### src/rtl/led_blink_sched.sv
// led_blink_sched: three-requester priority LED blink scheduler.
// A granted requester blinks the LED at its latched rate and keeps the grant
// for at least MIN_PERIODS full blink periods before release or re-arbitration.
// Optional feature macro: LED_BLINK_SCHED_PREEMPT_EN (a higher-priority request
// preempts immediately instead of waiting for the hold to complete).
module led_blink_sched #(
  parameter int PRESCALE    = 1000,
  parameter int HALF0       = 1,
  parameter int HALF1       = 5,
  parameter int HALF2       = 10,
  parameter int HALF3       = 100,
  parameter int MIN_PERIODS = 2
) (
  input  logic       clk,
  input  logic       rst_n,
  input  logic       en,
  input  logic [2:0] req,
  input  logic [5:0] rate,
  output logic [2:0] grant,
  output logic [1:0] cur_rate,
  output logic       led,
  output logic       busy
);

  typedef enum logic {IDLE, ACTIVE} state_e;

  state_e      state_q, state_d;
  logic [15:0] pre_q, pre_d;
  logic [7:0]  ph_cnt_q, ph_cnt_d;
  logic        phase_q, phase_d;
  logic [3:0]  per_q, per_d;
  logic [2:0]  grant_q, grant_d;
  logic [1:0]  cur_rate_q, cur_rate_d;
  logic        led_q, led_d;
  logic        busy_q, busy_d;

  logic        tick, hold_done, higher, owner_low, do_grant, go_idle;
  logic [7:0]  half_sel;
  logic [2:0]  top_oh;
  logic [1:0]  top_rate;

  assign tick      = en && (pre_q == 16'(PRESCALE - 1));
  assign hold_done = (per_q == 4'(MIN_PERIODS));
  assign owner_low = ~|(req & grant_q);

  // Half-period length for the latched rate, and the winning requester
  always_comb begin
    half_sel = 8'(HALF0);
    case (cur_rate_q)
      2'd0: half_sel = 8'(HALF0);
      2'd1: half_sel = 8'(HALF1);
      2'd2: half_sel = 8'(HALF2);
      2'd3: half_sel = 8'(HALF3);
      default: half_sel = 8'(HALF0);
    endcase
    top_oh   = 3'b000;
    top_rate = 2'd0;
    if (req[2]) begin
      top_oh = 3'b100; top_rate = rate[5:4];
    end else if (req[1]) begin
      top_oh = 3'b010; top_rate = rate[3:2];
    end else if (req[0]) begin
      top_oh = 3'b001; top_rate = rate[1:0];
    end
    // any request strictly above the current owner
    higher = grant_q[0] ? |req[2:1] : (grant_q[1] ? req[2] : 1'b0);
  end

  // Arbitration decision: new grant (from IDLE or re-grant) or release
  always_comb begin
    do_grant = 1'b0;
    go_idle  = 1'b0;
    if (state_q == IDLE) begin
      do_grant = |req;
    end else begin
      if (hold_done && (owner_low || higher)) begin
        if (|req) do_grant = 1'b1;
        else      go_idle  = 1'b1;
      end
`ifdef LED_BLINK_SCHED_PREEMPT_EN
      if (higher) do_grant = 1'b1;
`endif
    end
  end

  // Next-state: prescaler, blink phase, period count, then arbitration override
  always_comb begin
    state_d    = state_q;
    pre_d      = pre_q;
    ph_cnt_d   = ph_cnt_q;
    phase_d    = phase_q;
    per_d      = per_q;
    grant_d    = grant_q;
    cur_rate_d = cur_rate_q;
    if (en) pre_d = tick ? 16'd0 : pre_q + 16'd1;
    if (state_q == ACTIVE && tick) begin
      if (ph_cnt_q == half_sel - 8'd1) begin
        ph_cnt_d = 8'd0;
        phase_d  = ~phase_q;
        // a 0->1 edge closes one full period
        if (!phase_q && !hold_done) per_d = per_q + 4'd1;
      end else begin
        ph_cnt_d = ph_cnt_q + 8'd1;
      end
    end
    if (do_grant) begin
      state_d    = ACTIVE;
      grant_d    = top_oh;
      cur_rate_d = top_rate;
      pre_d      = 16'd0;
      ph_cnt_d   = 8'd0;
      per_d      = 4'd0;
      phase_d    = 1'b1;
    end else if (go_idle) begin
      state_d = IDLE;
      grant_d = 3'b000;
    end
    led_d  = phase_d && en && (state_d == ACTIVE);
    busy_d = (state_d == ACTIVE);
  end

  // State and registered outputs
  always_ff @(posedge clk or negedge rst_n) begin
    if (!rst_n) begin
      state_q    <= IDLE;
      pre_q      <= '0;
      ph_cnt_q   <= '0;
      phase_q    <= 1'b0;
      per_q      <= '0;
      grant_q    <= '0;
      cur_rate_q <= '0;
      led_q      <= 1'b0;
      busy_q     <= 1'b0;
    end else begin
      state_q    <= state_d;
      pre_q      <= pre_d;
      ph_cnt_q   <= ph_cnt_d;
      phase_q    <= phase_d;
      per_q      <= per_d;
      grant_q    <= grant_d;
      cur_rate_q <= cur_rate_d;
      led_q      <= led_d;
      busy_q     <= busy_d;
    end
  end

  assign grant    = grant_q;
  assign cur_rate = cur_rate_q;
  assign led      = led_q;
  assign busy     = busy_q;

endmodule

### config.mk
export PLATFORM = asap7
export DESIGN_NAME = led_blink_sched
export DESIGN_NICKNAME = d
export VERILOG_FILES = /design/src/rtl/led_blink_sched.sv
export SDC_FILE = /design/constraint.sdc
export NUM_CORES = 1
export LEC_CHECK = 0
export ABC_AREA = 0
export BUFFER_PORTS_ARGS = -buffer_cell BUFx2_ASAP7_75t_R
export CAP_MARGIN = 30
export CORE_MARGIN = 1.5
export CORE_UTILIZATION = 55
export CORNER = BC
export DETAILED_ROUTE_END_ITERATION = 12
export PLACE_DENSITY = 0.76
export SLEW_MARGIN = 20
export SYNTH_ARGS = -nofsm -noshare
export SYNTH_HDL_FRONTEND = slang
export SYNTH_SLANG_ARGS = --single-unit
export TNS_END_PERCENT = 30
### constraint.sdc
# times in ps, capacitances in fF
create_clock -name clk -period 290 [get_ports clk]
set_input_delay 14.5 -clock clk [delete_from_list [all_inputs] [get_ports clk]]
set_output_delay 14.5 -clock clk [all_outputs]
set_load 1 [all_outputs]
; Yosys cells after proc, flatten, opt, wreduce, memory -nomap -nowiden
; Index checks and enable logic that the tools add are counted.
[totals]
in_bits = 12
output_inout_bits = 7
reg_bits = 36
[op_classes]
n_eq_ne = 6
bitwise = 2
n_mux = 32
n_reduce_logical = 20
n_addsub = 4
[op_table]
columns = cell, n
row1 = $mux 16, 3
row2 = $pmux 8 s4, 1
row3 = $mux 8, 3
row4 = $add 16x1->16 const B, 1
row5 = $eq 16x10->1 const B, 1
row6 = $mux 4, 4
row7 = $mux 1, 14
row8 = $reduce_bool 2->1, 5
row9 = $mux 3, 3
row10 = $add 8x1->8 const B, 1
row11 = $eq 8x8->1, 1
row12 = $mux 2, 4
row13 = $sub 8x1->8 const B, 1
row14 = $logic_and 1x1->1, 6
row15 = $reduce_or 3->1, 2
row16 = $add 4x1->4 const B, 1
row17 = $eq 2x2->1 const B, 2
row18 = $eq 4x2->1 const B, 1
row19 = $and 3x3->3, 1
row20 = $logic_not 1->1, 3
row21 = $reduce_and 3->1, 1
row22 = $eq 2x1->1 const B, 1
row23 = $logic_not 2->1, 1
row24 = $reduce_or 2->1, 1
row25 = 2 further kinds, 2

; Depth between registers and ports, before layout
; Gate-level depths: netlist of the first run.
[depth]
word_depth = 10
mapped_depth = 7

; Worst setup path before layout of the first run
; Ideal clock, no wire load.
[synth_timing]
path_type = reg-to-reg
startpoint = register pre_q[1]
endpoint = register pre_q[14]
stages_incl_launch_ff = 7
required_time_ps = 275.4
arrival_time_ps = 222.4
setup_time_ps = 14.6
path_buffers = 0
path_slack_ps = 52.9
path_cell_list = DFFASRHQNx1 -> OR5x1 -> OR2x6 -> OR5x1 -> OR3x2 -> XOR2x2 -> AND2x2
[synth_between]
elab_chain_len = 5
[synth_rtl]
columns = element, line_no
row1 = "start, declared", 28  ; logic [15:0] pre_q, pre_d;
row2 = "start signal, assigned", 136  ; pre_q <= pre_d;
row3 = "parallel branches: the longest is 2 deep, another holds $add 16x1->16", --
row4 = $mux 16 (*) (2 in a row), 95  ; if (en) pre_d = tick ? 16'd0 : pre_q + 16'd1;
row5 = $mux 16 (*), 106  ; if (do_grant) begin
; Every way passes the cells marked *. The select of a mux whose other input is x is not followed.
; A chain may end at the register's enable or synchronous reset.

; Final worst setup path of the first run
[layout_timing]
startpoint = register pre_q[0]
endpoint = register pre_q[14]
; Same word-level chain as after synthesis.

==> results.tsv, run 1 <==
metric	value	unit
Post-CTS Resized	0	
Worst-Margin Slew	121	ps
Final period util	0.859	
worst setup margin	40.9	ps
Final #Nets	308	
Vias per Instance	6.84	
syn_area_per_cell	0.141	um^2
Die X	10.8	um
r2r endpoint	pre_q[14]	
Core ar.	58.8	um^2
Seq/Total Area, Yosys	0.409	
FF-to-FF path depth	6	
Tmin final	249	ps
main combinational cell family by area after synthesis	simple AND/OR/NAND/NOR gates	
xor/xnor share of the synthesized area	0.0384	
Simple-Gate Fraction of Synth Area	0.287	
sequential cell area	13.6	um^2
H-tree levels	2	
CTS tree	done	
Final ANT Viol Nets	0	
clk sinks	36	
Fill cells	335	
latest clock arrival within the worst-skew pair	38	ps
input/output buffers	18	
Startpoint Class	register	
Iteration-0 DRC Markers	87	
Post-CTS Setup Bufs	0	
Clock Skews	3.67	ps
total negative slack	0	ps
routability-driven placement congestion ratio	0.544	
Critical Path RT	315	ps
adder-cell share of the synthesized area	0.00393	
RSZ-0062 raised after global routing	no	
Detailed Route WL	602	um
Die H	10.8	um
first-pass GRT wire length	993	um
Place WS	44.5	ps
Cell Area, Synth	33.4	um^2
Syn. warnings	1	
Hold Path Class	in2async	
share of cells above drive strength 1	0.303	
Area Overhead vs Synth	14.9	%
critical path class	reg2reg	
endpoints failing setup	0	
DIE AREA	116	um^2
clk buf depth	2	
maxcap violations	0	
Final Max Tran Viols	0	
final hold violation count	0	
VDD IR max	3.67	mV
status	complete, no violations	
Congestion Overflow GR	0	
post-synthesis cell count	237	
Reg clk slew, reported paths	23	ps
largest net degree at the start of global routing	37	
post-detail-place hpwl	463	um
post-synthesis register bit count	36	
DRC Markers	0	
1st-pass router iterations	4	
Fmax	4010	MHz
routed length per placed instance	1.71	um
IO Pins	19	
leak pwr	19.5	nW
Tot GR Track Use	0.0665	
Clock Tree Root	BUFx2	
RR Startpoint	pre_q[0]	
Slew HR	0.622	
Setup crit end kind	register	
Antenna Cells	0	
initial core utilization	0.568	
cell area power density	22200	mW/mm^2
row cnt	28	
vias in the first global route	2200	
worst path arrival time	275	ps
CTS Hold Bufs	4	
Compound-Gate Fraction of Synth Area	0.208	
Multi-input gate area	18.0	um^2
Worst R2R Setup Slack	41	ps
DR vias	2416	
crit path max fanout	6	
Synth cell types	36	
Inserted Clock Buffers	5	
power breakdown:
group          internal, mW  leakage (nW)  total (mW)  switching (mW)
combinational         0.206          15.1       0.394           0.188
sequential            0.253          3.86       0.354           0.100
clock                0.0474         0.457       0.106          0.0584
total                 0.506          19.5       0.853           0.347
registers in the layout (all words and copies together) (netlist names):
name and cells:
cur_rate 2, pre_q 16, phase_q 1, per_q 4, ph_cnt_q 8, led 1, busy 1, grant 3
cell usage after synthesis:
library cell,n,area (um^2)
OAI21x1,12,1.40
OAI22x1,1,0.146
OR3x2,2,0.204
NOR2x1,7,0.612
XOR2x2,3,0.481
OA211x2,9,1.05
OR4x1,6,0.612
NAND2x1,9,0.787
AND3x1,16,1.40
OR3x1,14,1.22
AND4x1,8,0.816
OR5x1,2,0.233
AOI21x1,5,0.583
NOR3x1,3,0.481
AND2x2,15,1.31
OA21x2,14,1.43
AO32x1,2,0.233
XNOR2x2,5,0.802
BUFx2,4,0.292
OA31x2,1,0.219
INVx1,27,1.18
TIEHIx1,1,0.0437
AOI211x1,2,0.350
OR3x4,2,0.262
AND3x2,1,0.102
DFFASRHQNx1,36,13.6
MAJx2,1,0.131
OR2x2,4,0.350
AO31x2,1,0.233
AO221x1,3,0.437
NAND3x1,2,0.321
BUFx4f,1,0.117
AND5x1,6,0.700
BUFx6f,1,0.146
AO21x1,10,0.875
OR2x6,1,0.175
final cells by class:
type,instances,area share
Sequential cell,36,0.356
Tie cell,36,0.0410
Inverter,27,0.0308
Clock buffer,8,0.0179
Timing Repair Buffer,23,0.0441
Tap cell,56,0.0426
Multi-Input combinational cell,167,0.468
routing by layer:
metal | wire (um) | GRT usage | share of wire | up-vias
M7 | 0 | 0 | 0 | -
M6 | 0 | 0 | 0 | 0
M5 | 8 | 0.0139 | 0.013 | 0
M4 | 66 | 0.0276 | 0.11 | 13
M3 | 303 | 0.135 | 0.50 | 136
M2 | 222 | 0.146 | 0.37 | 1332
M1 | - | - | - | 935
worst max path at each step:
stage / endpoint / cells after the start / startpoint / slack, ps
final: pre_q[14] / 6 / pre_q[0] / 41
after detailed placement: pre_q[14] / 6 / pre_q[0] / 44
after CTS: pre_q[14] / 6 / pre_q[0] / 41
after global routing: pre_q[14] / 6 / pre_q[0] / 36
after global placement: pre_q[14] / 6 / pre_q[0] / 46
after floorplan: pre_q[14] / 6 / pre_q[1] / 53
worst max-delay path, stage by stage, from the launching register on:
cell and delay (ps):
DFFASRHQNx1 62, OR5x1 43, OR2x6 24, OR5x1 42, OR3x2 27, XOR2x2 24, AND2x2 14
kinds of logic after synthesis:
kind of cell    after synthesis
compound gates               60
xor+xnor                      8
fa+ha+maj                     1
buf+inv                      33
flops                        36
other cells                   1
simple gates                 98
stage by stage:
| stage | utilization | cells | area, um^2 | power, mW | hold WS, ps |
|---|---|---|---|---|---|
| 6_report | 0.653 | 353 | 38.4 | 0.853 | 1.36 |
| 5_1_grt | 0.653 | 353 | 38.4 | 0.886 | 2.06 |
| 4_1_cts | 0.653 | 353 | 38.4 | 0.854 | 1.67 |
| 3_5_place_dp | 0.636 | 341 | 37.4 | 0.749 | 38.3 |
| 3_3_place_gp | 0.636 | 341 | 37.4 | 0.744 | 38.1 |
| 2_1_floorplan | - | 272 | 34.9 | 0.673 | -2.40 |
layout by cell type (no fill, tap or decap), types with 10 or more instances in the layout:
master       synthesis  final
AND2x2              15     15
AND3x1              16     16
AO21x1              10     10
BUFx2                4     29
DFFASRHQNx1         36     36
INVx1               27     27
OA21x2              14     14
OAI21x1             12     12
OR3x1               14     14
TIEHIx1              1     36
(Power assumes the default switching activity.)
==> inputs of run 2 (changes only) <==
--- a/config.mk
+++ b/config.mk
@@ -5,14 +5,14 @@
 export SDC_FILE = /design/constraint.sdc
 export NUM_CORES = 1
 export LEC_CHECK = 0
-export ABC_AREA = 0
+export ABC_AREA = 1
 export BUFFER_PORTS_ARGS = -buffer_cell BUFx2_ASAP7_75t_R
 export CAP_MARGIN = 30
-export CORE_MARGIN = 1.5
+export CORE_MARGIN = 1
 export CORE_UTILIZATION = 55
 export CORNER = BC
 export DETAILED_ROUTE_END_ITERATION = 12
-export PLACE_DENSITY = 0.76
+export PLACE_DENSITY = 0.75
 export SLEW_MARGIN = 20
 export SYNTH_ARGS = -nofsm -noshare
 export SYNTH_HDL_FRONTEND = slang
==> run 2 against run 1 <==
Against the previous run:
- first-iteration DRC count down 57%
- worst hold slack improved by 0.20 ps
- non-clock buffer count grew 1
- wire length rose by 9.5%
- critical endpoint is now per_q[3]
- cell count increased by 26%
- combinational power up 9.6%
- flip-flop and latch count unchanged
- die area is 0.83% lower
- global-route usage up 1.1 points
- sequential share of layout area shrank 6.5 points
==> results.tsv, run 2 <==
metric	value	unit	change
initial core utilization	0.560		was 0.568
leak pwr	24.9	nW	was 19.5 nW
post-detail-place hpwl	535	um	was 463 um
largest net degree at the start of global routing	37		unchanged
most common cell in the netlist	NAND2x1		was DFFASRHQNx1
DIE AREA	115	um^2	was 116 um^2
most frequent cells in the layout	NAND2x1 (58), NOR2x1 (42), DFFASRHQNx1 (36), TIEHIx1 (36), INVx1 (35)		was DFFASRHQNx1 (36), TIEHIx1 (36), BUFx2 (29)
clk buf depth	2		unchanged
routed length per placed instance	1.48	um	was 1.71 um
syn_area_per_cell	0.129	um^2	was 0.141 um^2
Congestion Overflow GR	0		unchanged
share of cells above drive strength 1	0.228		was 0.303
vias in the first global route	2659		was 2200
Slew HR	0.617		was 0.622
area fraction of the dominant cell type after synthesis	0.324		was 0.409
maxcap violations	0		unchanged
critical path class	reg2reg		unchanged
Tot GR Track Use	0.0778		was 0.0665
Antenna Cells	0		unchanged
Synth cell types	35		was 36
Final period util	0.810		was 0.859
Die X	10.7	um	was 10.8 um
predominant post-synthesis flop cell	DFFASRHQNx1		unchanged
Worst-Margin Slew	123	ps	was 121 ps
input/output buffers	18		unchanged
final instance area	47.0	um^2	was 38.4 um^2
Final Max Tran Viols	0		unchanged
endpoints failing setup	0		unchanged
CTS tree	done		unchanged
ys async rst share	1.00		unchanged
biggest regs	pre_q: 16 flops, ph_cnt_q: 8 flops, per_q: 4 flops		unchanged
Vias per Instance	6.04		was 6.84
cell area power density	17600	mW/mm^2	was 22200 mW/mm^2
Biggest register	pre_q		unchanged
Syn. warnings	1		unchanged
H-tree levels	2		unchanged
Placement Cell Area	45.8	um^2	was 37.4 um^2
post-synthesis register bit count	36		unchanged
clk sinks	36		unchanged
final core occ	0.625		was 0.653
Area Overhead vs Synth	11.6	%	was 14.9%
Clock Tree Root	BUFx2		unchanged
Inserted Clock Buffers	5		unchanged
DR vias	2694		was 2416
final hold violation count	0		unchanged
Fmax	4260	MHz	was 4010 MHz
crit path max fanout	14		was 6
Critical Path RT	320	ps	was 315 ps
DRC Markers	0		unchanged
Seq/Total Area, Yosys	0.324		was 0.409
Final ANT Viol Nets	0		unchanged
total negative slack	0	ps	unchanged
RSZ-0062 raised after global routing	no		unchanged
VDD IR max	3.76	mV	was 3.67 mV
max reg flops	16		unchanged
Tmin final	235	ps	was 249 ps
top cells by area, synth	DFFASRHQNx1 (32%), NAND2x1 (12%), NOR2x1 (8.7%)		was DFFASRHQNx1 (41%), OA21x2 (4.3%), AND3x1 (4.2%)
row cnt	32		was 28
Startpoint Class	register		unchanged
Iteration-0 DRC Markers	37		was 87
1st-pass router iterations	4		unchanged
Setup crit end kind	register		unchanged
Final #Nets	393		was 308
Hold Path Class	in2async		unchanged
Core ar.	75.1	um^2	was 58.8 um^2
Die H	10.7	um	was 10.8 um
Cell Area, Synth	42.1	um^2	was 33.4 um^2
worst path arrival time	265	ps	was 275 ps
most frequent cells after synthesis	NAND2x1 (58), NOR2x1 (42), DFFASRHQNx1 (36)		was DFFASRHQNx1 (36), INVx1 (27), AND3x1 (16)
first-pass GRT wire length	1150	um	was 993 um
Layout Cells excl Fill	446		was 353
Clock Skews	4.00	ps	was 3.67 ps
IO Pins	19		unchanged
latest clock arrival within the worst-skew pair	40	ps	was 38 ps
Detailed Route WL	659	um	was 602 um
top cell type by total area after synthesis	DFFASRHQNx1		unchanged
post-placement cell count	434		was 341
post-synthesis cell count	325		was 237
routability-driven placement congestion ratio	0.529		was 0.544
status	complete, no violations		unchanged
commonest non-fill, non-tap cell in the layout	NAND2x1		
Reg clk slew, reported paths	28	ps	was 23 ps
run 2: cell count changes in the layout (fill, tap and decap cells not counted), sizes merged, moves of 5 or more:
cell / change
OAI21: +12
OA211: -9
NAND3: +9
XOR2: +10
NOR2: +40
AND4: -7
OA21: -12
OR3: -16
AOI21: +13
AND5: -6
INV: +19
OR4: -5
NAND2: +56
run 2: power by group:
part	leakage, nW	internal, mW	total (mW)	switching (mW)
combinational	20.4	0.165	0.432	0.266
sequential	3.81	0.190	0.252	0.0627
clock	0.756	0.0730	0.142	0.0686
run 2: worst max-delay path: stages (launching register included):
cell and delay, ps:
DFFASRHQNx1 55, AND2x2 22, NAND3x1 15, INVx1 12
OAI21x1 10, AOI21x1 25, BUFx3 35, AOI21x1 26
OAI21x1 11, NAND2x1 9
run 2: logic make-up (layout without fill, tap and decap cells):
| group | Yosys count | after routing | share of synthesized area |
|---|---|---|---|
| other cells | 1 | 36 | 0.00104 |
| xor+xnor | 14 | 14 | 0.0534 |
| simple gates | 158 | 158 | 0.374 |
| flops | 36 | 36 | 0.324 |
| compound gates | 61 | 61 | 0.165 |
| buf+inv | 55 | 77 | 0.0828 |
run 2: worst paths after layout:
| path | start | endpoint | slack [ps] | depth (start not counted) |
|---|---|---|---|---|
| min in group clk | rate[5] | cur_rate[1] | 4 | 3 |
| hold reg to reg | grant[2] | grant[2] | 41 | 1 |
| setup reg to reg | per_q[0] | per_q[3] | 55 | 9 |
| hold / removal | rst_n | ph_cnt_q[1] | 2 | 2 |
| max in group asynchronous | rst_n | pre_q[1] | 259 | 2 |
| setup / recovery | per_q[0] | per_q[3] | 55 | 9 |
run 2: metal layers:
metal  track usage  part of all wire  wire length (um)
M2           0.165              0.37               243
M3           0.169              0.54               358
M4          0.0172             0.053                35
M5          0.0253             0.033                22
M6               0                 0                 0
M7               0                 0                 0
run 2: repair_timing:
item	CTS	global route
setup buffers	0	0
hold buffers	3	1
hold endpoints to repair	38	1
resized for setup	0	0
run 2: cell type report:
cell class | instances | area (um^2)
tap | 64 | 1.87
tie | 36 | 1.57
clock inverter | 1 | 0.102
sequential | 36 | 13.6
fill | 452 | 28.1
clock buffer | 7 | 0.831
multi-input combinational | 233 | 24.9
inverter | 45 | 2.27
timing repair buffer | 24 | 1.78
run 2: stage by stage:
stage | total power, mW | hold WS, ps | setup WS [ps]
after CTS | 0.830 | 0.166 | 56.0
after detailed placement | 0.690 | 39.6 | 58.8
after global routing | 0.859 | 0.261 | 46.3
after global placement | 0.685 | 39.1 | 62.6
final | 0.826 | 1.55 | 55.0
after floorplan | 0.652 | -2.40 | 93.5
==> inputs of run 3 (changes only) <==
--- a/config.mk
+++ b/config.mk
@@ -5,14 +5,14 @@
 export SDC_FILE = /design/constraint.sdc
 export NUM_CORES = 1
 export LEC_CHECK = 0
-export ABC_AREA = 1
+export ABC_AREA = 0
 export BUFFER_PORTS_ARGS = -buffer_cell BUFx2_ASAP7_75t_R
 export CAP_MARGIN = 30
 export CORE_MARGIN = 1
 export CORE_UTILIZATION = 55
 export CORNER = BC
 export DETAILED_ROUTE_END_ITERATION = 12
-export PLACE_DENSITY = 0.75
+export PLACE_DENSITY = 0.76
 export SLEW_MARGIN = 20
 export SYNTH_ARGS = -nofsm -noshare
 export SYNTH_HDL_FRONTEND = slang
==> constraint.sdc (replaced) <==
# times in ps, capacitances in fF
create_clock -name clk -period 245 [get_ports clk]
set_input_delay 12.25 -clock clk [delete_from_list [all_inputs] [get_ports clk]]
set_output_delay 12.25 -clock clk [all_outputs]
set_load 1 [all_outputs]
==> run 3 against run 2 <==
Against the previous run:
- sequential share of layout area rose by 5.4 points
- global-route usage increased by 0.23 points
- wire length fell by 7.4%
- critical endpoint is now pre_q[14]
==> results.tsv, run 3 (synthesis results as in run 1) <==
metric	value	unit	change
DR vias	2502		was 2694
Detailed Route WL	610	um	was 659 um
initial core utilization	0.572		was 0.560
Inserted Clock Buffers	5		unchanged
clk buf depth	2		unchanged
Area Overhead vs Synth	18.6	%	was 11.6%
Tmin final	238	ps	was 235 ps
Tot GR Track Use	0.0801		was 0.0778
Final Max Tran Viols	0		unchanged
DRC Markers	0		unchanged
Max stage delay on crit path	56	ps	was 55 ps
RSZ-0062 raised after global routing	no		unchanged
CP cell instances	OR5x1 -> OR2x6 -> OR5x1 -> OR3x2 -> XOR2x2 -> AND2x2		was AND2x2 -> NAND3x1 -> INVx1 -> OAI21x1 -> AOI21x1 -> BUFx3 -> AOI21x1 -> OAI21x1 -> NAND2x1
first-pass GRT wire length	1010	um	was 1150 um
input/output buffers	18		unchanged
Fill cells	356		was 452
Post-CTS Setup Bufs	0		unchanged
max reg flops	16		unchanged
CTS tree	done		unchanged
Biggest register	pre_q		unchanged
Worst path slowest cell	DFFASRHQNx1		unchanged
endpoints failing setup	0		unchanged
maxcap violations	0		unchanged
Critical Path RT	273	ps	was 320 ps
Setup crit end kind	register		unchanged
Die H	9.79	um	was 10.7 um
Final period util	0.972		was 0.810
latest clock arrival within the worst-skew pair	38	ps	was 40 ps
Slew HR	0.634		was 0.617
IO Pins	19		unchanged
VDD IR max	4.58	mV	was 3.76 mV
post-detail-place hpwl	468	um	was 535 um
Clock Tree Root	BUFx2		unchanged
CP most frequent cell	OR5x1		
routability-driven placement congestion ratio	0.550		was 0.529
largest net degree at the start of global routing	37		unchanged
Reg clk slew, reported paths	24	ps	was 28 ps
Final ANT Viol Nets	0		unchanged
vias in the first global route	2266		was 2659
Congestion Overflow GR	0		unchanged
FF-to-FF path depth	6		was 9
Worst-Margin Slew	117	ps	was 123 ps
CP bufs+invs	0		was 2
final hold violation count	0		unchanged
Final #Nets	322		was 393
crit path max fanout	6		was 14
Fmax	4200	MHz	was 4260 MHz
Startpoint Class	register		unchanged
Placement Cell Area	38.5	um^2	was 45.8 um^2
total negative slack	0	ps	unchanged
Iteration-0 DRC Markers	44		was 37
Vias per Instance	6.84		was 6.04
Antenna Cells	0		unchanged
H-tree levels	2		unchanged
final instance area	39.6	um^2	was 47.0 um^2
1st-pass router iterations	3		was 4
share of cells above drive strength 1	0.332		was 0.228
routed length per placed instance	1.67	um	was 1.48 um
cell area power density	26700	mW/mm^2	was 17600 mW/mm^2
Core ar.	58.4	um^2	was 75.1 um^2
leak pwr	21.2	nW	was 24.9 nW
Crit. path cell count	6		was 9
worst path arrival time	266	ps	was 265 ps
biggest regs	pre_q: 16 flops, ph_cnt_q: 8 flops, per_q: 4 flops		unchanged
Hold Path Class	in2async		unchanged
crit-path leading delay family	simple AND/OR/NAND/NOR gates		was compound AO/OA/AOI/OAI gates
most frequent cells in the layout	DFFASRHQNx1 (36), TIEHIx1 (36), BUFx2 (28)		was NAND2x1 (58), NOR2x1 (42), DFFASRHQNx1 (36), TIEHIx1 (36), INVx1 (35)
Clock Skews	3.06	ps	was 4.00 ps
critical path class	reg2reg		unchanged
Die X	9.79	um	was 10.7 um
DIE AREA	95.9	um^2	was 115 um^2
status	complete, no violations		unchanged
clk sinks	36		unchanged
row cnt	28		was 32
run 3: area by class of cell:
cell class / count / area (um^2) / share of cell area
inverters: 27 / 1.18 / 0.0298
repair buffers: 37 / 2.90 / 0.0732
multi-input cells: 167 / 18.0 / 0.453
flip-flops and latches: 36 / 13.6 / 0.344
well taps: 56 / 1.63 / 0.0412
clock buffers: 7 / 0.714 / 0.0180
tie cells: 36 / 1.57 / 0.0397
run 3: where the power goes:
| group | internal (mW) | total (mW) | switching [mW] |
|---|---|---|---|
| clock network | 0.0642 | 0.137 | 0.0728 |
| registers | 0.300 | 0.399 | 0.0998 |
| logic | 0.272 | 0.522 | 0.250 |
| total | 0.636 | 1.06 | 0.422 |
run 3: worst paths after layout:
path / start / end / slack, ps
max: pre_q[3] / pre_q[14] / 7
min: rst_n / ph_cnt_q[2] / 3
max reg2reg: pre_q[3] / pre_q[14] / 7
min reg2reg: grant[2] / grant[2] / 39
max in group asynchronous: rst_n / grant[1] / 218
min in group clk: rate[5] / cur_rate[1] / 5
run 3: metrics by stage:
stage	hold slack (ps)	total power [mW]	setup slack (ps)	utilization	cells
3_5_place_dp	37.1	0.922	9.39	0.660	354
5_1_grt	2.22	1.09	2.64	0.679	366
4_1_cts	4.16	1.06	7.83	0.679	366
6_report	2.70	1.06	6.84	0.679	366
3_3_place_gp	36.5	0.917	11.9	0.660	354
2_1_floorplan	-4.65	0.796	7.94	-	272
run 3: repair_timing:
action	in CTS	in global routing
gates resized for setup	0	0
hold buffers	5	0
endpoints found under the hold margin	39	0
run 3: per-layer routing:
layer	vias up	global-route usage	wire [um]
M3	157	0.168	312
M2	1374	0.178	230
M7	-	0	0
M5	0	0.0148	8
M1	962	-	-
M6	0	0	0
M4	9	0.0272	59
